Note: the PDK is modified. The flow below ran on IHP SG13G2 with a modified .lib file, in which the cells' delays, pin capacitances and power were randomly rescaled. The results are therefore not those of the original IHP SG13G2. The other PDK files (.lef, .gds, wire RC) are unchanged.

`src/rtl/hazard_pkg.sv`:
```
// Shared definitions for the pipeline hazard/stall controller: FSM state
// encodings, the bubble (NOP) encoding and a width helper.
package hazard_pkg;

  typedef enum logic {
    IDLE    = 1'b0,
    MC_BUSY = 1'b1
  } hz_state_e;

  // A NOP is the all-zero word at whatever width the datapath uses.
  localparam logic NOP_BIT = 1'b0;

  // Bits needed to hold values 0..value-1, never less than one bit.
  function automatic int clog2(input int value);
    int r;
    r = 0;
    while ((1 << r) < value) r = r + 1;
    return (r < 1) ? 1 : r;
  endfunction

endpackage

```
`src/rtl/bubble_mux.sv`:
```
// Selects the decoded ID word or a NOP bubble into the ID/EX register.
module bubble_mux
  import hazard_pkg::*;
#(
  parameter int DATA_W = 32
) (
  input  logic              sel_nop,
  input  logic [DATA_W-1:0] din,
  output logic [DATA_W-1:0] dout
);

  assign dout = sel_nop ? {DATA_W{NOP_BIT}} : din;

endmodule

```
`src/rtl/hazard_stall_unit.sv`:
```
// Load-use / multi-cycle stall controller between IF/ID and ID/EX, with a
// saturating stall-cycle counter for performance measurement.
module hazard_stall_unit
  import hazard_pkg::*;
#(
  parameter int DATA_W = 32,
  parameter int REG_AW = 5,
  parameter int MC_LAT = 4,
  parameter int CNT_W  = 16
) (
  input  logic              clk,
  input  logic              rst_n,
  input  logic [DATA_W-1:0] id_instr,
  input  logic [REG_AW-1:0] id_rs,
  input  logic [REG_AW-1:0] id_rt,
  input  logic              id_uses_rt,
  input  logic              id_mc_start,
  input  logic              ex_mem_read,
  input  logic [REG_AW-1:0] ex_rt,
  input  logic              ex_branch_taken,
  output logic              pc_we,
  output logic              ifid_we,
  output logic              ifid_flush,
  output logic [DATA_W-1:0] idex_instr,
  output logic              mc_busy,
  output logic [CNT_W-1:0]  stall_cnt
);

  localparam int               MCW      = clog2(MC_LAT + 1);
  localparam logic [MCW-1:0]   MC_INIT  = MCW'(MC_LAT - 1);
  localparam logic             MC_MULTI = (MC_LAT > 1);
  localparam logic [CNT_W-1:0] CNT_MAX  = '1;

  hz_state_e        state_q, state_d;
  logic [MCW-1:0]   mc_left_q, mc_left_d;
  logic [CNT_W-1:0] stall_cnt_q, stall_cnt_d;

  logic load_hz;
  logic busy;
  logic stall;
  logic bubble;

  assign load_hz = ex_mem_read && (ex_rt != '0) &&
                   ((ex_rt == id_rs) || (id_uses_rt && (ex_rt == id_rt)));
  assign busy    = (state_q == MC_BUSY);

  // A taken branch makes the ID instruction wrong-path, so a load-use stall
  // on it is pointless; an in-flight multi-cycle op still holds the pipe.
  assign stall   = busy || (load_hz && !ex_branch_taken);
  assign bubble  = stall || ex_branch_taken || !rst_n;

  assign pc_we      = rst_n && !stall;
  assign ifid_we    = rst_n && !stall;
  assign ifid_flush = ex_branch_taken || !rst_n;
  assign mc_busy    = busy;
  assign stall_cnt  = stall_cnt_q;

  bubble_mux #(
    .DATA_W(DATA_W)
  ) u_bubble_mux (
    .sel_nop(bubble),
    .din    (id_instr),
    .dout   (idex_instr)
  );

  always_comb begin
    state_d     = state_q;
    mc_left_d   = mc_left_q;
    stall_cnt_d = stall_cnt_q;

    case (state_q)
      IDLE: begin
        if (id_mc_start && !load_hz && !ex_branch_taken && MC_MULTI) begin
          state_d   = MC_BUSY;
          mc_left_d = MC_INIT;
        end
      end
      MC_BUSY: begin
        if (mc_left_q <= MCW'(1)) begin
          state_d   = IDLE;
          mc_left_d = '0;
        end else begin
          mc_left_d = mc_left_q - MCW'(1);
        end
      end
      default: begin
        state_d   = IDLE;
        mc_left_d = '0;
      end
    endcase

    if (stall && (stall_cnt_q != CNT_MAX)) begin
      stall_cnt_d = stall_cnt_q + CNT_W'(1);
    end
  end

  always_ff @(posedge clk or negedge rst_n) begin
    if (!rst_n) begin
      state_q     <= IDLE;
      mc_left_q   <= '0;
      stall_cnt_q <= '0;
    end else begin
      state_q     <= state_d;
      mc_left_q   <= mc_left_d;
      stall_cnt_q <= stall_cnt_d;
    end
  end

endmodule

```
`config.mk`:
```
export PLATFORM = ihp-sg13g2
export DESIGN_NAME = hazard_stall_unit
export DESIGN_NICKNAME = d
export VERILOG_FILES = /design/src/rtl/hazard_pkg.sv /design/src/rtl/bubble_mux.sv /design/src/rtl/hazard_stall_unit.sv
export SDC_FILE = /design/constraint.sdc
export NUM_CORES = 1
export LEC_CHECK = 0
export BUFFER_PORTS_ARGS = -buffer_cell sg13g2_buf_4
export CAP_MARGIN = 15
export CORE_MARGIN = 18
export CORE_UTILIZATION = 44
export CTS_CLUSTER_SIZE = 7
export DETAILED_ROUTE_END_ITERATION = 12
export HOLD_SLACK_MARGIN = 0.05
export LIB_FILES = /design/modified/sg13g2_stdcell_typ_1p20V_25C.lib
export PLACE_DENSITY = 0.81
export SYNTH_ARGS = -nofsm -noshare
export SYNTH_HDL_FRONTEND = slang
export SYNTH_HIERARCHICAL = 1
export SYNTH_SLANG_ARGS = --single-unit
```
`constraint.sdc`:
```
create_clock -name clk -period 1.5 [get_ports clk]
set_input_delay 0.075 -clock clk [delete_from_list [all_inputs] [get_ports clk]]
set_output_delay 0.075 -clock clk [all_outputs]
set_load 0.01 [all_outputs]
```
`ihp-sg13g2_excerpts/config.mk`:
```
# Some lines of ihp-sg13g2/config.mk
# A value set with ?= is a default, which the design's own settings replace.
export DONT_USE_CELLS += \
sg13g2_lgcp_1 \
sg13g2_sighold \
sg13g2_slgcp_1 \
sg13g2_dfrbp_2
export IO_PLACER_V ?= Metal2
export IO_PLACER_H ?= Metal3
export CORE_MARGIN ?= 17.5
export PLACE_DENSITY ?= 0.65
export MIN_ROUTING_LAYER    ?= Metal2
export MAX_ROUTING_LAYER    ?= Metal5
```
`ihp-sg13g2_excerpts/tech.lef`:
```
# Some lines of ihp-sg13g2/lef/sg13g2_tech.lef
LAYER Metal1
  TYPE ROUTING ;
  DIRECTION HORIZONTAL ;
  PITCH 0.42 ;
  WIDTH 0.16 ;
END Metal1
LAYER Metal2
  TYPE ROUTING ;
  DIRECTION VERTICAL ;
  PITCH 0.48 ;
  WIDTH 0.20 ;
END Metal2
LAYER Metal3
  TYPE ROUTING ;
  DIRECTION HORIZONTAL ;
  PITCH 0.42 ;
  WIDTH 0.20 ;
END Metal3
LAYER Metal4
  TYPE ROUTING ;
  DIRECTION VERTICAL ;
  PITCH 0.48 ;
  WIDTH 0.20 ;
END Metal4
LAYER Metal5
  TYPE ROUTING ;
  DIRECTION HORIZONTAL ;
  PITCH 0.42 ;
  WIDTH 0.20 ;
END Metal5
# Some lines of ihp-sg13g2/lef/sg13g2_stdcell.lef
SITE CoreSite
  CLASS CORE ;
  SIZE 0.48 BY 3.78 ;
END CoreSite
```
`ihp-sg13g2_excerpts/setRC.tcl`:
```
# Some lines of ihp-sg13g2/setRC.tcl
# kohm/um and pF/um, for estimates until the routed wires are extracted.
set_layer_rc -layer Metal2 -resistance 2.53519E-03 -capacitance 1.69121E-04
set_layer_rc -layer Metal3 -resistance 1.54329E-03 -capacitance 1.82832E-04
set_layer_rc -layer Metal4 -resistance 6.31424E-04 -capacitance 1.66454E-04
set_layer_rc -layer Metal5 -resistance 6.84051E-04 -capacitance 8.57431E-05
set_wire_rc -signal -resistance 2.07259E-03 -capacitance 1.73072E-04
set_wire_rc -clock -resistance 2.48603E-03 -capacitance 1.44812E-04
```
`ihp-sg13g2_excerpts/modified/cells.lib`:
```
/* modified .lib (not the original values) */
/* An excerpt, not the whole library; the values are the modified ones that the flow read. Cells:
   for some kinds of gate, the type with the most instances after synthesis (run 1). It also covers
   part of the worst setup path after layout (run 1). Some of that path's arcs have their delay
   table, with only the index points near the path's slews and loads. Further tables are examples,
   with their first few index points only. Other cells, attributes and tables are omitted. */
/* /design/modified/sg13g2_stdcell_typ_1p20V_25C.lib (modified) */
library (sg13g2_stdcell_typ_1p20V_25C) {
  delay_model : table_lookup;
  capacitive_load_unit (1,pf);
  leakage_power_unit : "1pW";
  time_unit : "1ns";
  voltage_unit : "1V";
  nom_voltage : 1.2;
  power_lut_template (POWER_7x7ds1) {
    variable_1 : input_transition_time;
    variable_2 : total_output_net_capacitance;
  }
  lu_table_template (TIMING_DELAY_7x7ds1) {
    variable_1 : input_net_transition;
    variable_2 : total_output_net_capacitance;
  }
  power_lut_template (passive_POWER_7x1ds1) {
    variable_1 : input_transition_time;
  }
  cell (sg13g2_a22oi_1) {
    area : 10.8486;
    cell_leakage_power : 116.647;
    pin (Y) {
      direction : "output";
      function : "!((A1*A2)+(B1*B2))";
      timing () {
        related_pin : "A1";
        timing_sense : negative_unate;
        timing_type : combinational;
        cell_rise (TIMING_DELAY_7x7ds1) {
          index_1 ("0.0186, 0.0966, 0.174");
          index_2 ("0.001, 0.0234, 0.039");
          values ( \
            "0.052453, 0.179983, 0.267469", \
            "0.0795672, 0.21229, 0.300137", \
            "0.095691, 0.239182, 0.327814" \
          );
        }
      }
    }
    pin (A1) {
      direction : "input";
      capacitance : 0.00285532;
    }
    pin (A2) {
      direction : "input";
      capacitance : 0.00284803;
    }
    pin (B1) {
      direction : "input";
      capacitance : 0.00279484;
    }
    pin (B2) {
      direction : "input";
      capacitance : 0.00277416;
    }
  }
  cell (sg13g2_and2_1) {
    area : 9.072;
    cell_leakage_power : 101.831;
    pin (X) {
      direction : "output";
      function : "(A*B)";
      timing () {
        related_pin : "A";
        timing_sense : positive_unate;
        timing_type : combinational;
        cell_rise (TIMING_DELAY_7x7ds1) {
          index_1 ("0.0186, 0.0966");
          index_2 ("0.001, 0.0234, 0.039");
          values ( \
            "0.0961314, 0.195869, 0.259238", \
            "0.142806, 0.243955, 0.307214" \
          );
        }
      }
    }
    pin (A) {
      direction : "input";
      capacitance : 0.00226288;
    }
    pin (B) {
      direction : "input";
      capacitance : 0.00225715;
    }
  }
  cell (sg13g2_buf_1) {
    area : 7.2576;
    pin (X) {
      direction : "output";
      function : "A";
      timing () {
        related_pin : "A";
        timing_sense : positive_unate;
        timing_type : combinational;
        cell_fall (TIMING_DELAY_7x7ds1) {
          index_1 ("0.0966, 0.174, 0.3294");
          index_2 ("0.0234, 0.039, 0.0648");
          values ( \
            "0.123658, 0.154064, 0.204037", \
            "0.142214, 0.172714, 0.22282", \
            "0.169292, 0.19971, 0.249872" \
          );
        }
      }
    }
    pin (A) {
      direction : "input";
      capacitance : 0.00235393;
    }
  }
  cell (sg13g2_buf_16) {
    area : 45.36;
    cell_leakage_power : 858.942;
    pin (X) {
      direction : "output";
      function : "A";
    }
    pin (A) {
      direction : "input";
      capacitance : 0.0177319;
    }
  }
  cell (sg13g2_dfrbpq_1) {
    area : 48.9888;
    cell_leakage_power : 433.939;
    pin (Q) {
      direction : "output";
      function : "IQ";
      timing () {
        related_pin : "CLK";
        timing_sense : non_unate;
        timing_type : rising_edge;
        cell_rise (TIMING_DELAY_7x7ds1) {
          index_1 ("0.0186, 0.0966, 0.174");
          index_2 ("0.001, 0.0234");
          values ( \
            "0.14537, 0.206047", \
            "0.180311, 0.241523", \
            "0.204183, 0.265283" \
          );
        }
      }
    }
    pin (CLK) {
      direction : "input";
      capacitance : 0.00357289;
      internal_power () {
        rise_power (passive_POWER_7x1ds1) {
          index_1 ("0.0186, 0.0966, 0.174");
          values ( \
            "0.00773276, 0.00746235, 0.00748083" \
          );
        }
      }
    }
    pin (D) {
      direction : "input";
      capacitance : 0.00183131;
    }
    pin (RESET_B) {
      direction : "input";
      capacitance : 0.00656179;
    }
    ff (IQ,IQN) {
      clear : "RESET_B'";
      clocked_on : "CLK";
      next_state : "D";
    }
  }
  cell (sg13g2_inv_1) {
    area : 5.4432;
    cell_leakage_power : 57.9629;
    pin (Y) {
      direction : "output";
      function : "!(A)";
      timing () {
        related_pin : "A";
        timing_sense : negative_unate;
        timing_type : combinational;
        cell_rise (TIMING_DELAY_7x7ds1) {
          index_1 ("0.0186, 0.0966");
          index_2 ("0.001, 0.0234, 0.039");
          values ( \
            "0.0304358, 0.125647, 0.189643", \
            "0.0589534, 0.188521, 0.255066" \
          );
        }
      }
    }
    pin (A) {
      direction : "input";
      capacitance : 0.00364166;
    }
  }
  cell (sg13g2_nand3_1) {
    area : 9.072;
    cell_leakage_power : 54.9264;
    pin (Y) {
      direction : "output";
      function : "!(A*B*C)";
      timing () {
        related_pin : "A";
        timing_sense : negative_unate;
        timing_type : combinational;
        cell_rise (TIMING_DELAY_7x7ds1) {
          index_1 ("0.0186, 0.0966");
          index_2 ("0.001, 0.0234, 0.039");
          values ( \
            "0.0268995, 0.0938566, 0.139257", \
            "0.0517589, 0.138986, 0.185847" \
          );
        }
      }
    }
    pin (A) {
      direction : "input";
      capacitance : 0.00276458;
    }
    pin (B) {
      direction : "input";
      capacitance : 0.00288911;
    }
    pin (C) {
      direction : "input";
      capacitance : 0.00286;
    }
  }
  cell (sg13g2_nor2b_1) {
    area : 9.072;
    pin (Y) {
      direction : "output";
      function : "!(A+!B_N)";
      timing () {
        related_pin : "A";
        timing_sense : negative_unate;
        timing_type : combinational;
        cell_rise (TIMING_DELAY_7x7ds1) {
          index_1 ("0.0186, 0.0966, 0.174");
          index_2 ("0.001, 0.0234, 0.039");
          values ( \
            "0.0317898, 0.151279, 0.23243", \
            "0.0524287, 0.183024, 0.264279", \
            "0.0635547, 0.213122, 0.295658" \
          );
        }
      }
    }
    pin (A) {
      direction : "input";
      capacitance : 0.00295271;
    }
    pin (B_N) {
      direction : "input";
      capacitance : 0.00228859;
    }
  }
  cell (sg13g2_nor2b_2) {
    area : 12.7008;
    cell_leakage_power : 140.18;
    pin (Y) {
      direction : "output";
      function : "!(A+!B_N)";
      internal_power () {
        related_pin : "B_N";
        rise_power (POWER_7x7ds1) {
          index_1 ("0.0186, 0.0966");
          index_2 ("0.001, 0.0468");
          values ( \
            "0.00808684, 0.00854706", \
            "0.00795487, 0.00839829" \
          );
        }
      }
    }
    pin (A) {
      direction : "input";
      capacitance : 0.00572837;
    }
    pin (B_N) {
      direction : "input";
      capacitance : 0.00270727;
    }
  }
  cell (sg13g2_o21ai_1) {
    area : 9.072;
    cell_leakage_power : 129.173;
    pin (Y) {
      direction : "output";
      function : "!((A1+A2)*B1)";
      timing () {
        related_pin : "A1";
        timing_sense : negative_unate;
        timing_type : combinational;
        cell_rise (TIMING_DELAY_7x7ds1) {
          index_1 ("0.0186, 0.0966, 0.174");
          index_2 ("0.001, 0.0234");
          values ( \
            "0.0995938, 0.333204", \
            "0.142069, 0.381488", \
            "0.169687, 0.42281" \
          );
        }
      }
      timing () {
        related_pin : "A2";
        timing_sense : negative_unate;
        timing_type : combinational;
        cell_fall (TIMING_DELAY_7x7ds1) {
          index_1 ("0.0186, 0.0966, 0.174");
          index_2 ("0.001, 0.0234");
          values ( \
            "0.0585904, 0.199173", \
            "0.0932227, 0.251424", \
            "0.112154, 0.294501" \
          );
        }
      }
    }
    pin (A1) {
      direction : "input";
      capacitance : 0.00360756;
    }
    pin (A2) {
      direction : "input";
      capacitance : 0.00357444;
    }
    pin (B1) {
      direction : "input";
      capacitance : 0.0034343;
    }
  }
  cell (sg13g2_or2_1) {
    area : 9.072;
    cell_leakage_power : 76.9797;
    pin (X) {
      direction : "output";
      function : "(A+B)";
      timing () {
        related_pin : "B";
        timing_sense : positive_unate;
        timing_type : combinational;
        cell_fall (TIMING_DELAY_7x7ds1) {
          index_1 ("0.0966, 0.174, 0.3294");
          index_2 ("0.0234, 0.039");
          values ( \
            "0.198311, 0.237386", \
            "0.224428, 0.263755", \
            "0.263401, 0.302967" \
          );
        }
      }
    }
    pin (A) {
      direction : "input";
      capacitance : 0.00269094;
    }
    pin (B) {
      direction : "input";
      capacitance : 0.00250386;
    }
  }
  cell (sg13g2_xnor2_1) {
    area : 14.5152;
    cell_leakage_power : 155.814;
    pin (Y) {
      direction : "output";
      function : "!(A^B)";
      timing () {
        related_pin : "A";
        timing_sense : non_unate;
        timing_type : combinational;
        cell_rise (TIMING_DELAY_7x7ds1) {
          index_1 ("0.0186, 0.0966, 0.174");
          index_2 ("0.001, 0.0234, 0.039");
          values ( \
            "0.0614676, 0.210649, 0.312272", \
            "0.0925897, 0.246999, 0.349033", \
            "0.111923, 0.278395, 0.381311" \
          );
        }
      }
      internal_power () {
        related_pin : "B";
        rise_power (POWER_7x7ds1) {
          index_1 ("0.0186, 0.0966, 0.174");
          index_2 ("0.001, 0.0234, 0.039");
          values ( \
            "0.00493189, 0.00491139, 0.0047995", \
            "0.00472283, 0.00482057, 0.00479682", \
            "0.00472629, 0.00482922, 0.00479512" \
          );
        }
      }
    }
    pin (A) {
      direction : "input";
      capacitance : 0.00573423;
    }
    pin (B) {
      direction : "input";
      capacitance : 0.00519008;
    }
  }
}
```
(results with the modified .lib)
Word level (Yosys, flattened, before mapping)

Index checks and enable logic that the tools add are counted.

Register bits: 20

Reduce and logical (&&, ||, !) cells: 18
Bitwise gates (word level): 1
$add $sub $neg: 2
Equality and inequality tests: 4
Order comparisons: 1
Multiplexer cells: 7

Operators with widths:

| cell                                                                   | count |
|---|---|
| 32-bit 2-to-1 mux                                                      | 1 |
| 16-bit by 1-bit adder with 16-bit output (second input constant)       | 1 |
| 16-bit != test (second input constant)                                 | 1 |
| 5-bit equality test                                                    | 2 |
| 1-bit logical AND                                                      | 8 |
| 3-bit 2-to-1 mux                                                       | 2 |
| 3-bit case mux with 2 select lines                                     | 1 |
| 1-bit logical OR                                                       | 5 |
| 5-bit nonzero test                                                     | 1 |
| 1-bit logical NOT                                                      | 4 |
| 3-bit by 1-bit <= comparator with 1-bit output (second input constant) | 1 |
| 3-bit by 1-bit subtractor with 3-bit output (second input constant)    | 1 |
| 1-bit 2-to-1 mux                                                       | 2 |
| 2-bit != test (second input constant)                                  | 1 |
| 1-bit case mux with 2 select lines                                     | 1 |
| 1-bit NOT                                                              | 1 |

Longest topological paths before layout

Gate-level depths: netlist (run 1).

Depth after elaboration: 9
Depth in mapped cells: 10

Modules after synthesis

Netlist (run 1), hierarchy kept.

By module, submodules not included:

| module            | area an instance (um^2) | instances | seq. area each (um^2) | cells each |
|---|---|---|---|---|
| hazard_stall_unit | 1,963.1                 | 1         | 979.8                 | 113 |
| bubble_mux        | 580.6                   | 1         | 0.0                   | 36 |

Least setup slack after synthesis (run 1)

No wires, ideal clock.

Kind: flip-flop to flip-flop
From: register stall_cnt_q[1], in the netlist stall_cnt[1]
To: register stall_cnt_q[11], in the netlist stall_cnt[11]
Path slack: 0.063 ns
Setup time: 0.122 ns
Arrival: 1.314 ns
Path buffers: 1
Stages on the path, launching flop included: 8
Period minus slack after synthesis: 1.437 ns
Required time: 1.378 ns
Cell sequence: dfrbpq_1 nand4_1 nor4_2 and4_1 nand3_1 buf_4 nand4_1 xnor2_1

Word-level cells in the longest chain between the ends: 2
Elaborated cells on any way between the ends: 3
Those cells by class: add/sub (1); eq/ne (1); reduce/logical (1)

Ends and longest elaborated chain:

| element                                                                                          | line                     | source |
|---|---|---|
| start, declared                                                                                  | hazard_stall_unit.sv:36  | `logic [CNT_W-1:0] stall_cnt_q, stall_cnt_d;` |
| start signal, assigned                                                                           | hazard_stall_unit.sv:105 | `stall_cnt_q <= stall_cnt_d;` |
| parallel branches: the longest is 2 deep, another holds 16-bit by 1-bit adder with 16-bit output | --                       |  |

Parallel ways; which one is timed is not known.
A chain may end at the register's enable or synchronous reset.

Worst setup path after layout (run 1)

From: input ex_rt[0]
To: output idex_instr[31]

Word-level cells in the longest chain between the ends: 9
Elaborated cells on any way between the ends: 12
Those cells by class: eq/ne (2); mux (1); reduce/logical (9)

Ends and longest elaborated chain:

| element                          | line                    | source |
|---|---|---|
| start, declared                  | hazard_stall_unit.sv:19 | `input logic [REG_AW-1:0] ex_rt,` |
| 5-bit equality test              | hazard_stall_unit.sv:44 | `((ex_rt == id_rs) \|\| (id_uses_rt && (ex_rt == id_rt)));` |
| 1-bit logical AND                | hazard_stall_unit.sv:44 |  |
| 1-bit logical OR                 | hazard_stall_unit.sv:44 |  |
| 1-bit logical AND *              | hazard_stall_unit.sv:43 | `assign load_hz = ex_mem_read && (ex_rt != '0) &&` |
| 1-bit logical AND *              | hazard_stall_unit.sv:49 | `assign stall = busy \|\| (load_hz && !ex_branch_taken);` |
| 1-bit logical OR *               | hazard_stall_unit.sv:49 |  |
| 1-bit logical OR * (2 in series) | hazard_stall_unit.sv:50 | `assign bubble = stall \|\| ex_branch_taken \|\| !rst_n;` |
| named net bubble                 | hazard_stall_unit.sv:41 | `logic bubble;` |
| 32-bit 2-to-1 mux *              | bubble_mux.sv:12        | `assign dout = sel_nop ? {DATA_W{NOP_BIT}} : din;` |
| end, declared                    | hazard_stall_unit.sv:24 | `output logic [DATA_W-1:0] idex_instr,` |

The timed path passes the listed nets; every way through them passes the cells marked *.

Cells and area after synthesis (run 1), for the excerpt's cell types

Instances and area:

| cell type                     | count | total area (um^2) |
|---|---|---|
| nor2b_2                       | 30    | 381.0 |
| dfrbpq_1                      | 20    | 979.8 |
| xnor2_1                       | 15    | 217.7 |
| nand3_1                       | 9     | 81.6 |
| and2_1                        | 7     | 63.5 |
| inv_1                         | 6     | 32.7 |
| o21ai_1                       | 5     | 45.4 |
| buf_16                        | 4     | 181.4 |
| nor2b_1                       | 4     | 36.3 |
| or2_1                         | 3     | 27.2 |
| a22oi_1                       | 2     | 21.7 |
| buf_1                         | 2     | 14.5 |
| types not in the excerpt (15) | 42    | 460.9 |
| all cells                     | 149   | 2,543.7 |

Worst setup path after layout (run 1), arc by arc

With extracted wires. A load is pins plus wire; the timer also models wire resistance, so a delay can differ from the table's value at that load.

Kind: input port to output port
Arrival at the input port: 0.0750 ns

Arc by arc:

| cell type | arc     | transitions  | input wire delay (ns) | slew at the input (ns) | fanout | load capacitance (pF) | arc delay (ns) | arrival at the output (ns) |
|---|---|---|---|---|---|---|---|---|
| buf_4     | A to X  | fall to fall | 0.0001                | 0.0002                 | 3      | 0.0199                | 0.0580         | 0.1330 |
| or4_1     | A to X  | fall to fall | 0.0001                | 0.0248                 | 1      | 0.0039                | 0.2156         | 0.3488 |
| o21ai_1   | A1 to Y | fall to rise | 0.0000                | 0.0476                 | 2      | 0.0067                | 0.1753         | 0.5240 |
| or2_1     | B to X  | rise to rise | 0.0001                | 0.1494                 | 1      | 0.0044                | 0.1199         | 0.6440 |
| o21ai_1   | A2 to Y | rise to fall | 0.0000                | 0.0349                 | 2      | 0.0069                | 0.1038         | 0.7478 |
| or2_1     | B to X  | fall to fall | 0.0000                | 0.0985                 | 6      | 0.0265                | 0.2065         | 0.9544 |
| buf_1     | A to X  | fall to fall | 0.0003                | 0.1020                 | 7      | 0.0408                | 0.1585         | 1.1132 |
| nor2b_1   | A to Y  | fall to rise | 0.0005                | 0.1142                 | 1      | 0.0057                | 0.0833         | 1.1970 |
| buf_4     | A to X  | rise to rise | 0.0000                | 0.0711                 | 1      | 0.0127                | 0.0945         | 1.2915 |

Arrival: 1.2917 ns
Required time: 1.4250 ns
Path slack: 0.1333 ns

(results with the modified .lib)
==> metrics.log, run 1 <==
INFO  metric syn_to_final_growth = 59.56%
INFO  metric postSynthCellCount = about 150
INFO  metric total_drc_errors_in_the_routed_layout = 0
INFO  metric fin_total_pwr = 1.457 mW
INFO  metric fanout_violations = 0
INFO  metric gp_congestion = 0.6393
INFO  metric clockBufferDepth = 2
INFO  metric htree_levels = 2
INFO  metric switching_share = 0.3327
INFO  metric required = 1.42 ns
INFO  metric drt_wl_total = slightly below 7 mm
INFO  metric timing.final.hold_violations = 0
INFO  metric viasPerCell = between 4 and 5
INFO  metric cts-buffers-inserted = 5
INFO  metric synth_seq_cells = 20
INFO  metric place.detailed.hpwl = 6.202 mm
INFO  metric ant_nets = 0
INFO  metric power_frac_comb = 0.396
INFO  metric dieHeight = 112.0 um
INFO  metric achievable-frequency = around 730 MHz
INFO  metric tap-cell-count = 0
INFO  metric io_buffers = approximately 100
INFO  metric dr.pass1.iters = 4
INFO  metric fin_crit_sh = 0.9111
INFO  metric die_area = 0.01255 mm2
INFO  metric status = finished, final reports clean
INFO  metric grt_antenna_before_repair = 0
INFO  metric syn_nets = 202
INFO  metric power.clock.fraction = 0.144
INFO  metric setup.worst_path.class = in -> out
INFO  metric die_w = about 110 um
INFO  metric yosys_warnings = 4
INFO  metric timing.critical_path.from_type = input pin
INFO  metric maxSlewViolCount = 0
INFO  metric critical_path.cell_chain = buf_4 -> or4_1 -> o21ai_1 -> or2_1 -> o21ai_1 -> or2_1 -> buf_1 -> nor2b_1 -> buf_4
INFO  metric worstSetupStartpoint = ex_rt[0]
INFO  metric design.portCount = 105
INFO  metric detailroute.via_count = 1343
INFO  metric gr_util_all_layers = 0.08003
INFO  metric post-route-util = 0.7499
INFO  metric cp_slowest_cell = or4_1
INFO  metric power_density = about 360 mW/mm2
INFO  metric cellLeakagePower = 89.95 nW
INFO  metric grt_setup_unrepaired = no
INFO  metric peakVddDrop = 0.001740 V
INFO  metric critPathArrivalTime = ~1.3 ns
INFO  metric endpoint = idex_instr[31]
INFO  metric via_count_of_the_first_global_routing_pass = 1565
INFO  metric n_antenna_cell = 0
INFO  metric final.hold.worst_slack = 0.2212 ns
INFO  metric first_pass_grt_wire_length = 10.56 mm
INFO  metric initial_drc_count = 59
INFO  metric worst_slack = 0.1333 ns
INFO  metric worst_slew_slack_as_a_fraction_of_its_limit = 0.8988
INFO  metric number_of_nets_in_the_final_layout = 325
INFO  metric core.rowCount = 19
INFO  metric worst-path-max-fanout = 7
INFO  metric core = 0.005412 mm2
INFO  metric fin_setup_tns = 0 ns
INFO  metric holdCritPathClass = in -> reg
INFO  metric holdCritStartpoint = ex_branch_taken
INFO  metric p_int = a little under 1 mW
INFO  metric metal2_length = 2.435 mm
INFO  metric r2r-start = stall_cnt[10]$_DFFE_PN0P_
INFO  metric transition_time_of_the_tightest_slew_check_pin = 0.2538 ns
INFO  metric worst_r2r_path_depth = 7
INFO  metric cts.clk_slew.worst_paths = 0.04 ns
INFO  metric worst_skew_pair.late_latency = 0.16 ns
INFO  metric cp_slowest_stage_delay = 0.22 ns
INFO  metric post_synth.cell_area_avg = 17.07 um2
INFO  metric max_cap_viol_count = 0
INFO  metric detailedPlace.worstSlack = ~0.11 ns
INFO  metric route.detailed.wl_per_inst = 25.64 um
INFO  metric final.setup_skew = about 0.0037 ns
INFO  metric seq_area_frac_synth = 0.3852
INFO  metric reg2reg_slack = 0.15 ns
INFO  metric metal4_wire_len = 21 um
INFO  metric gr-total-overflow = 0
INFO  metric layout_min_cycle_time = 1.367 ns
INFO  metric tritoncts = built
INFO  metric total_switching_power = 484.9 uW
INFO  metric worst_setup_path_end_kind = primary output
INFO  metric synthesis.area = ~0.0025 mm2
INFO  metric route.metal3.wl = 4.467 mm
INFO  metric drive_above_1_share = 0.5333
INFO  metric share_seq_of_total_power = 0.460
INFO  metric cts-root-buf = buf_4
INFO  metric pin_count_of_the_biggest_net_entering_global_routing = 9
INFO  metric cts_sinks = 20
INFO  metric ff_to_ff_end = stall_cnt[3]$_DFFE_PN0P_
INFO  metric initial_utilization = 0.4700
INFO  metric post_synth_num_cell_types = 27
INFO  metric setup-violations-final = 0
## cell usage after synthesis (all sizes together)
library cell	count	area, um2
a21oi	2	18.14
xor2	9	130.6
a22oi	2	21.70
and2	7	63.50
nand3	9	81.65
dfrbpq	20	979.8
or2	3	27.22
inv	6	32.66
xnor2	15	217.7
buf	8	219.5
nor2	6	43.55
and4	1	14.52
nand2b	1	9.072
a21o	1	12.70
or4	1	14.52
nand4	8	87.09
nor4	2	32.66
nor2b	34	417.3
and3	1	12.70
nor3	2	18.14
nand2	6	43.55
o21ai	5	45.36
## through the flow
stage          area (um2)  cells
2_1_floorplan        2544    149
3_3_place_gp         3970    263
3_5_place_dp         3970    263
4_1_cts              4042    268
5_1_grt              4059    270
6_report             4059    270
## power groups by stage
stage | registers [mW] | logic (mW) | clock network (mW)
finish | 0.670 | 0.577 | 0.210
global route | 0.680 | 0.645 | 0.237
CTS | 0.671 | 0.587 | 0.214
detailed placement | 0.677 | 0.583 | 0
global placement | 0.675 | 0.578 | 0
floorplan | 0.713 | 0.281 | 0
## worst max-delay path: cells and delay by family
kind / cells / cell delay [ns]
simple gates: 4 / 0.63
compound gates: 2 / 0.28
buf+inv: 3 / 0.31
## sequential cells by signal (all words and copies together) (netlist names)
register and count:
mc_busy 1, stall_cnt 16, mc_left_q 3
## logic make-up (layout without fill, tap and decap cells)
family	count (synthesis)	after routing	synth area share
simple gates	81	81	0.3402
xor+xnor	24	24	0.1370
flops	20	20	0.3852
buf+inv	14	135	0.09915
compound gates	10	10	0.03849
## worst min path at each step
stage / endpoint / slack, ns / cells past startpoint
final: mc_left_q[0]$_DFFE_PN0P_ / 0.22 / 4
after global routing: mc_left_q[0]$_DFFE_PN0P_ / 0.25 / 4
after CTS: mc_left_q[0]$_DFFE_PN0P_ / 0.23 / 4
after detailed placement: stall_cnt[12]$_DFFE_PN0P_ / 0.29 / 1
after global placement: stall_cnt[8]$_DFFE_PN0P_ / 0.29 / 1
after floorplan: mc_busy$_DFF_PN0_ / 0.17 / 0
## cell usage in the layout, fill, tap and decap left out
master    netlist  layout
nor4_1          1       1
buf_4           1     109
a21oi_1         2       2
o21ai_1         5       5
a21o_1          1       1
and4_1          1       1
nand4_1         8       8
xor2_1          9       9
nand2_1         6       6
nand3_1         9       9
dfrbpq_1       20      20
nor4_2          1       1
buf_1           2      16
or4_1           1       1
and2_1          7       7
buf_2           1       4
nor3_1          2       2
nor2b_2        30      30
inv_1           6       6
nand2b_1        1       1
and3_1          1       1
or2_1           3       3
nor2_1          6       6
a22oi_1         2       2
nor2b_1         4       4
xnor2_1        15      15
## cell type report
cell class,instances,area [um2]
Fill cell,260,1354
Multi-Input combinational cell,115,1312
Timing Repair Buffer,124,1662
Inverter,6,32.66
Clock buffer,5,72.58
Sequential cell,20,979.8
## layer usage
layer	share of wire	global-route usage	vias to the layer above
Metal1	-	-	752
Metal2	0.35	0.1401	587
Metal3	0.65	0.1739	4
Metal4	0.0030	0	0
Metal5	0	0	-
## what timing repair did
action | CTS | global route
setup buffers | 0 | 2
hold buffers | 0 | 0
setup endpoints to repair | 0 | 17
resized for setup | 0 | 1
(Power assumes the default switching activity.)
==> run 2, diff against run 1 <==
ABC_AREA = 1   (was unset)
CORE_UTILIZATION = 45   (was 44)
PLACE_DENSITY = 0.8   (was 0.81)
(results with the modified .lib)
==> metrics.log, run 2 <==
INFO  metric first_pass_grt_wire_length = 11.41 mm
INFO  metric cts-root-buf = buf_4
INFO  metric yosys-mux-area-fraction = 0
INFO  metric dpl-instance-area = 0.004300 mm2
INFO  metric cp_slowest_stage_delay = 0.20 ns
INFO  metric cell_type_with_the_highest_occurrence_count_on_the_critical_path = nor3_2
INFO  metric critical_path.cell_chain = inv_4 -> nor3_2 -> nand3_1 -> nor3_2 -> nand3_1 -> nor3_2 -> nand2_1 -> nor3_2 -> buf_2 -> buf_8 -> buf_8 -> nor3_1 -> nor2_1
INFO  metric critPathArrivalTime = 1.57 ns
INFO  metric synth-main-ff-cell = dfrbpq_1
INFO  metric gr_util_all_layers = 0.07667
INFO  metric worstSetupPathDepth = 13
INFO  metric gr-total-overflow = 0
INFO  metric via_count_of_the_first_global_routing_pass = between 1.5k and 2k
INFO  metric syn_nets = 253
INFO  metric postSynthCellCount = 200
INFO  metric grt_antenna_before_repair = 0
INFO  metric power_density = 463.8 mW/mm2
INFO  metric required = about 1.6 ns
INFO  metric status = finished with violations
INFO  metric holdCritPathClass = in -> async
INFO  metric maxSlewViolCount = 0
INFO  metric syn_to_final_growth = 59.42%
INFO  metric dominant_combinational_cell_family_by_area_after_synthesis = simple AND/OR/NAND/NOR gates
INFO  metric synth_seq_cells = 20
INFO  metric fanout_violations = 0
INFO  metric achievable-frequency = 661.1 MHz
INFO  metric largest_reg_flops = 16
INFO  metric place.detailed.hpwl = 6.444 mm
INFO  metric yosys.cell_count.top_type = nor2_1
INFO  metric fin_total_pwr = approximately 2.1 mW
INFO  metric ant_nets = 0
INFO  metric layout.cells.most_common = buf_4
INFO  metric final.setup_skew = 0.002883 ns
INFO  metric seq_area_frac_synth = 0.3462
INFO  metric simple_gate_portion_of_the_synthesized_area = 0.4269
INFO  metric cts-buffers-inserted = 5
INFO  metric synth_top_cell_by_area = dfrbpq_1
INFO  metric cp_slowest_cell = dfrbpq_2
INFO  metric endpoint = stall_cnt[5]$_DFFE_PN0P_
INFO  metric synth_compound_gate_area_share = 0.03331
INFO  metric number_of_nets_in_the_final_layout = around 390
INFO  metric worstSetupStartpoint = stall_cnt[2]$_DFFE_PN0P_
INFO  metric timing.final.hold_violations = 0
INFO  metric die_area = 0.01330 mm2
INFO  metric setup.worst_path.class = reg -> reg
INFO  metric metal2_length = 3.857 mm
INFO  metric worst_setup_path_end_kind = flip-flop
INFO  metric final_cell_mix = buf_4 (109), nor2_1 (44), nor2b_2 (31), buf_1 (25), inv_1 (18)
INFO  metric number_of_fillers_in_the_final_layout = 293
INFO  metric initial_utilization = 0.4756
INFO  metric ff_to_ff_end = stall_cnt[5]$_DFFE_PN0P_
INFO  metric core.rowCount = 20
INFO  metric worst_slack = -0.01269 ns
INFO  metric cts_sinks = 20
INFO  metric reg2reg_slack = -0.01 ns
INFO  metric detailroute.via_count = 1611
INFO  metric route.metal3.wl = between 3 and 4 mm
INFO  metric viasPerCell = about 4.8
INFO  metric worst_r2r_path_depth = 13
INFO  metric initial_drc_count = 81
INFO  metric cts.clk_slew.worst_paths = around 0.04 ns
INFO  metric fin_crit_sh = 1.008
INFO  metric critical_path_buf_inv_count = 4
INFO  metric tap-cell-count = 0
INFO  metric cpLargestDelayFamily = simple AND/OR/NAND/NOR gates
INFO  metric yosys_warnings = 4
INFO  metric drt_wl_total = around 7.6 mm
INFO  metric die_w = 115.3 um
INFO  metric htree_levels = 2
INFO  metric route.detailed.wl_per_inst = around 23 um
INFO  metric layout_min_cycle_time = 1.513 ns
INFO  metric final.hold.worst_slack = 0.09170 ns
INFO  metric tritoncts = built
INFO  metric metal4_wire_len = 104 um
INFO  metric pin_count_of_the_biggest_net_entering_global_routing = 9
INFO  metric dieHeight = 115.3 um
INFO  metric clockBufferDepth = 2
INFO  metric setup-violations-final = 6
INFO  metric synthTopCellsByArea = dfrbpq_1 (35%), nor2b_2 (14%), nor2_1 (11%)
INFO  metric post_synth.cell_area_avg = 14.15 um2
INFO  metric gp_congestion = 0.6132
INFO  metric drive_above_1_share = 0.4836
INFO  metric netlist_top_cells_count = nor2_1 (44), nor2b_2 (31), dfrbpq_1 (20), inv_1 (19), nor3_1 (15)
INFO  metric grt_setup_unrepaired = yes
INFO  metric core = 0.005951 mm2
INFO  metric cellLeakagePower = around 96 nW
INFO  metric r2r-start = stall_cnt[2]$_DFFE_PN0P_
INFO  metric stdcell_area = 0.004512 mm2
INFO  metric io_buffers = 104
INFO  metric violations = setup timing
INFO  metric design.portCount = 105
INFO  metric transition_time_of_the_tightest_slew_check_pin = roughly 0.22 ns
INFO  metric peakVddDrop = 0.002947 V
INFO  metric yosys.area_share.xor_xnor = 0.07693
INFO  metric dr.pass1.iters = 4
INFO  metric synth_top_area_frac = 0.3462
INFO  metric total_drc_errors_in_the_routed_layout = 0
INFO  metric worst-path-max-fanout = 6
INFO  metric synthesis.area = around 0.0028 mm2
INFO  metric cts_hold_buffers = 0
INFO  metric timing.critical_path.from_type = flip-flop
INFO  metric max_cap_viol_count = 0
INFO  metric post_synth_num_cell_types = 21
INFO  metric worst_skew_pair.late_latency = 0.17 ns
INFO  metric worst_slew_slack_as_a_fraction_of_its_limit = 0.9138
INFO  metric n_antenna_cell = 0
run 2: worst min path at each step:
stage,depth (start not counted),endpoint,slack [ns],start
global route,1,stall_cnt[5]$_DFFE_PN0P_,0.08,rst_n
finish,1,stall_cnt[5]$_DFFE_PN0P_,0.09,rst_n
CTS,1,stall_cnt[5]$_DFFE_PN0P_,0.08,rst_n
global placement,1,stall_cnt[4]$_DFFE_PN0P_,0.26,rst_n
detailed placement,1,stall_cnt[5]$_DFFE_PN0P_,0.26,rst_n
floorplan,0,mc_busy$_DFF_PN0_,0.17,rst_n
run 2: cell families (layout without fill, tap and decap cells):
family | count (synthesis) | after routing
and+or+nand+nor | 127 | 127
buffers and inverters | 28 | 163
DFF | 20 | 20
xor gates and xnor gates | 15 | 15
AOI/OAI and AO/OA | 10 | 10
run 2: power breakdown:
part           internal [mW]  switching [mW]
clock                 0.0975           0.138
combinational          0.475           0.556
sequential             0.685           0.141
run 2: per-layer routing:
metal	share of wire	up-vias	GRT usage
Metal5	0	-	0
Metal4	0.014	0	0
Metal3	0.48	22	0.1297
Metal2	0.51	678	0.1835
Metal1	-	911	-
run 2: repair_timing:
item | 4_1_cts | 5_1_grt
setup buffers | 0 | 13
endpoints found under the setup margin | 0 | 17
resized for setup | 0 | 5
run 2: layout make-up:
class                   count  area, um2  area share
flip-flops and latches     20      987.0      0.2187
inverters                  20      116.1     0.02573
repair buffers            135       1780      0.3945
clock buffers               8      94.35     0.02091
multi-input cells         152       1535      0.3402
run 2: per-stage QoR:
step / cells / util / setup TNS [ns] / setup WS [ns]
global placement: 314 / 0.7226 / 0 / 0.07800
floorplan: 200 / - / -0.1249 / -0.01339
CTS: 322 / 0.7384 / 0 / 0.002601
global route: 335 / 0.7582 / -1.286 / -0.1139
detailed placement: 314 / 0.7226 / 0 / 0.01328
finish: 335 / 0.7582 / -0.03179 / -0.01269
==> run 3, diff against run 2 <==
--- a/config.mk
+++ b/config.mk
@@ -11,3 +11,3 @@
 export CORE_MARGIN = 18
-export CORE_UTILIZATION = 45
+export CORE_UTILIZATION = 40
 export CTS_CLUSTER_SIZE = 7
@@ -16,3 +16,3 @@
 export LIB_FILES = /design/modified/sg13g2_stdcell_typ_1p20V_25C.lib
-export PLACE_DENSITY = 0.8
+export PLACE_DENSITY = 0.72
 export SYNTH_ARGS = -nofsm -noshare
==> constraint.sdc (replaced) <==
create_clock -name clk -period 1.5 [get_ports clk]
set_input_delay 0.15 -clock clk [delete_from_list [all_inputs] [get_ports clk]]
set_output_delay 0.15 -clock clk [all_outputs]
set_load 0.01 [all_outputs]
(results with the modified .lib)
==> metrics.log, run 3 (synthesized netlist as in run 2, its figures left out) <==
INFO  metric drive_above_1_share = 0.5135
INFO  metric fin_crit_sh = 0.9262
INFO  metric cts.clk_slew.worst_paths = 0.04 ns
INFO  metric final.setup_skew = 0.003735 ns
INFO  metric timing.critical_path.from_type = flip-flop
INFO  metric cp_slowest_stage_delay = around 0.21 ns
INFO  metric cts-buffers-inserted = 5
INFO  metric initial_drc_count = 44
INFO  metric worst_slack = 0.1107 ns
INFO  metric drt_wl_total = roughly 7.3 mm
INFO  metric final_cell_mix = buf_4 (110), nor2_1 (35), nor2b_2 (31), buf_1 (25), inv_1 (18)
INFO  metric fin_setup_tns = 0 ns
INFO  metric io_buffers = 104
INFO  metric route.detailed.wl_per_inst = roughly 22 um
INFO  metric number_of_nets_in_the_final_layout = a little under 400
INFO  metric place.detailed.hpwl = 6.412 mm
INFO  metric cts_sinks = 20
INFO  metric tritoncts = built
INFO  metric final_cells = 333
INFO  metric setup.worst_path.class = reg -> reg
INFO  metric reg2reg_slack = 0.11 ns
INFO  metric syn_to_final_growth = 60.51%
INFO  metric gp_congestion = 0.6248
INFO  metric via_count_of_the_first_global_routing_pass = 1708
INFO  metric core.rowCount = 22
INFO  metric max_cap_viol_count = 0
INFO  metric cp_slowest_cell = dfrbpq_2
INFO  metric worst_setup_path_end_kind = flip-flop
INFO  metric worst-path-max-fanout = 7
INFO  metric cts_hold_buffers = 0
INFO  metric peakVddDrop = a little under 0.004 V
INFO  metric critPathArrivalTime = 1.45 ns
INFO  metric status = finished, final reports clean
INFO  metric grt_antenna_before_repair = 0
INFO  metric layout.cells.most_common = buf_4
INFO  metric holdCritPathClass = in -> async
INFO  metric gr_util_all_layers = 0.07089
INFO  metric fanout_violations = 0
INFO  metric grt_setup_unrepaired = yes
INFO  metric tap-cell-count = 0
INFO  metric cts-root-buf = buf_4
INFO  metric timing.final.hold_violations = 0
INFO  metric setup-violations-final = 0
INFO  metric die_area = 0.01443 mm2
INFO  metric pin_count_of_the_biggest_net_entering_global_routing = 9
INFO  metric power_density = 466.7 mW/mm2
INFO  metric transition_time_of_the_tightest_slew_check_pin = about 0.25 ns
INFO  metric detailroute.via_count = 1589
INFO  metric detailedPlace.worstSlack = 0.06164 ns
INFO  metric first_pass_grt_wire_length = 11.11 mm
INFO  metric core = 0.006946 mm2
INFO  metric viasPerCell = 4.772
INFO  metric maxSlewViolCount = 0
INFO  metric die_w = 120.1 um
INFO  metric ant_nets = 0
INFO  metric gr-total-overflow = 0
INFO  metric cell_type_with_the_highest_occurrence_count_on_the_critical_path = nor3_2
INFO  metric dieHeight = 120.1 um
INFO  metric htree_levels = 2
INFO  metric largest_reg_flops = 16
INFO  metric critical_path.cell_chain = inv_4 -> nor3_2 -> nand3_1 -> nor3_2 -> nand3_1 -> nor3_2 -> nand2_2 -> nor3_2 -> buf_2 -> buf_8 -> nor3_1 -> nor2_1
INFO  metric dr.pass1.iters = 4
INFO  metric design.portCount = 105
INFO  metric achievable-frequency = 719.8 MHz
INFO  metric place.detailed.instances = 316
INFO  metric clockBufferDepth = 2
INFO  metric total_drc_errors_in_the_routed_layout = 0
INFO  metric n_antenna_cell = 0
INFO  metric initial_utilization = 0.4075
INFO  metric layout_min_cycle_time = 1.389 ns
INFO  metric worst_skew_pair.late_latency = between 0.15 and 0.2 ns
INFO  metric worst_slew_slack_as_a_fraction_of_its_limit = 0.9011
INFO  metric cellLeakagePower = 146.3 nW
INFO  metric required = about 1.6 ns
## run 3: cell type report
type | instances | area, um2
fill | 360 | 2402
timing repair buffer | 133 | 1767
multi-input combinational | 152 | 1579
sequential | 20 | 987.0
inverter | 20 | 116.1
clock buffer | 8 | 94.35
## run 3: where the power goes
group / switching, mW / internal [mW]
clock network: 0.136 / 0.0975
logic: 0.551 / 0.497
registers: 0.154 / 0.685
## run 3: repair_timing
item                                    CTS  global route
endpoints found under the setup margin    0            41
gates resized for setup                   0            19
setup buffers                             0             9
## run 3: per-stage QoR
stage               utilization  hold slack, ns  area, um2  power, mW
floorplan                     -          0.2402       2840      1.401
global placement         0.6170          0.2598       4286      1.786
detailed placement       0.6170          0.2632       4286      1.800
CTS                      0.6306          0.1651       4380      2.042
global route             0.6541          0.1584       4543      2.310
finish                   0.6541          0.1671       4543      2.121
## run 3: path summary, 6_finish.rpt
kind                            cells after the start                         to                     start
worst max-delay path                               12  stall_cnt[12]$_DFFE_PN0P_  stall_cnt[2]$_DFFE_PN0P_
worst min-delay path                                1   mc_left_q[2]$_DFFE_PN0P_                     rst_n
worst max register to register                     12  stall_cnt[12]$_DFFE_PN0P_  stall_cnt[2]$_DFFE_PN0P_
worst min register to register                      1   mc_left_q[2]$_DFFE_PN0P_  mc_left_q[2]$_DFFE_PN0P_
max in group asynchronous                           3   stall_cnt[2]$_DFFE_PN0P_                     rst_n
min in group clk                                    1   mc_left_q[2]$_DFFE_PN0P_  mc_left_q[2]$_DFFE_PN0P_
## run 3: worst max-delay path: cells and delay by family, from the launching register on
kind                   cells  cell delay [ns]
buffers and inverters      3             0.22
and+or+nand+nor            9             0.87
DFF                        1             0.21
## run 3: metal layers
metal   track usage  wire, um  vias up
Metal5            0         0        -
Metal4            0       115        0
Metal3       0.1287      3653       22
Metal2       0.1575      3579      660
Metal1            -         -      907
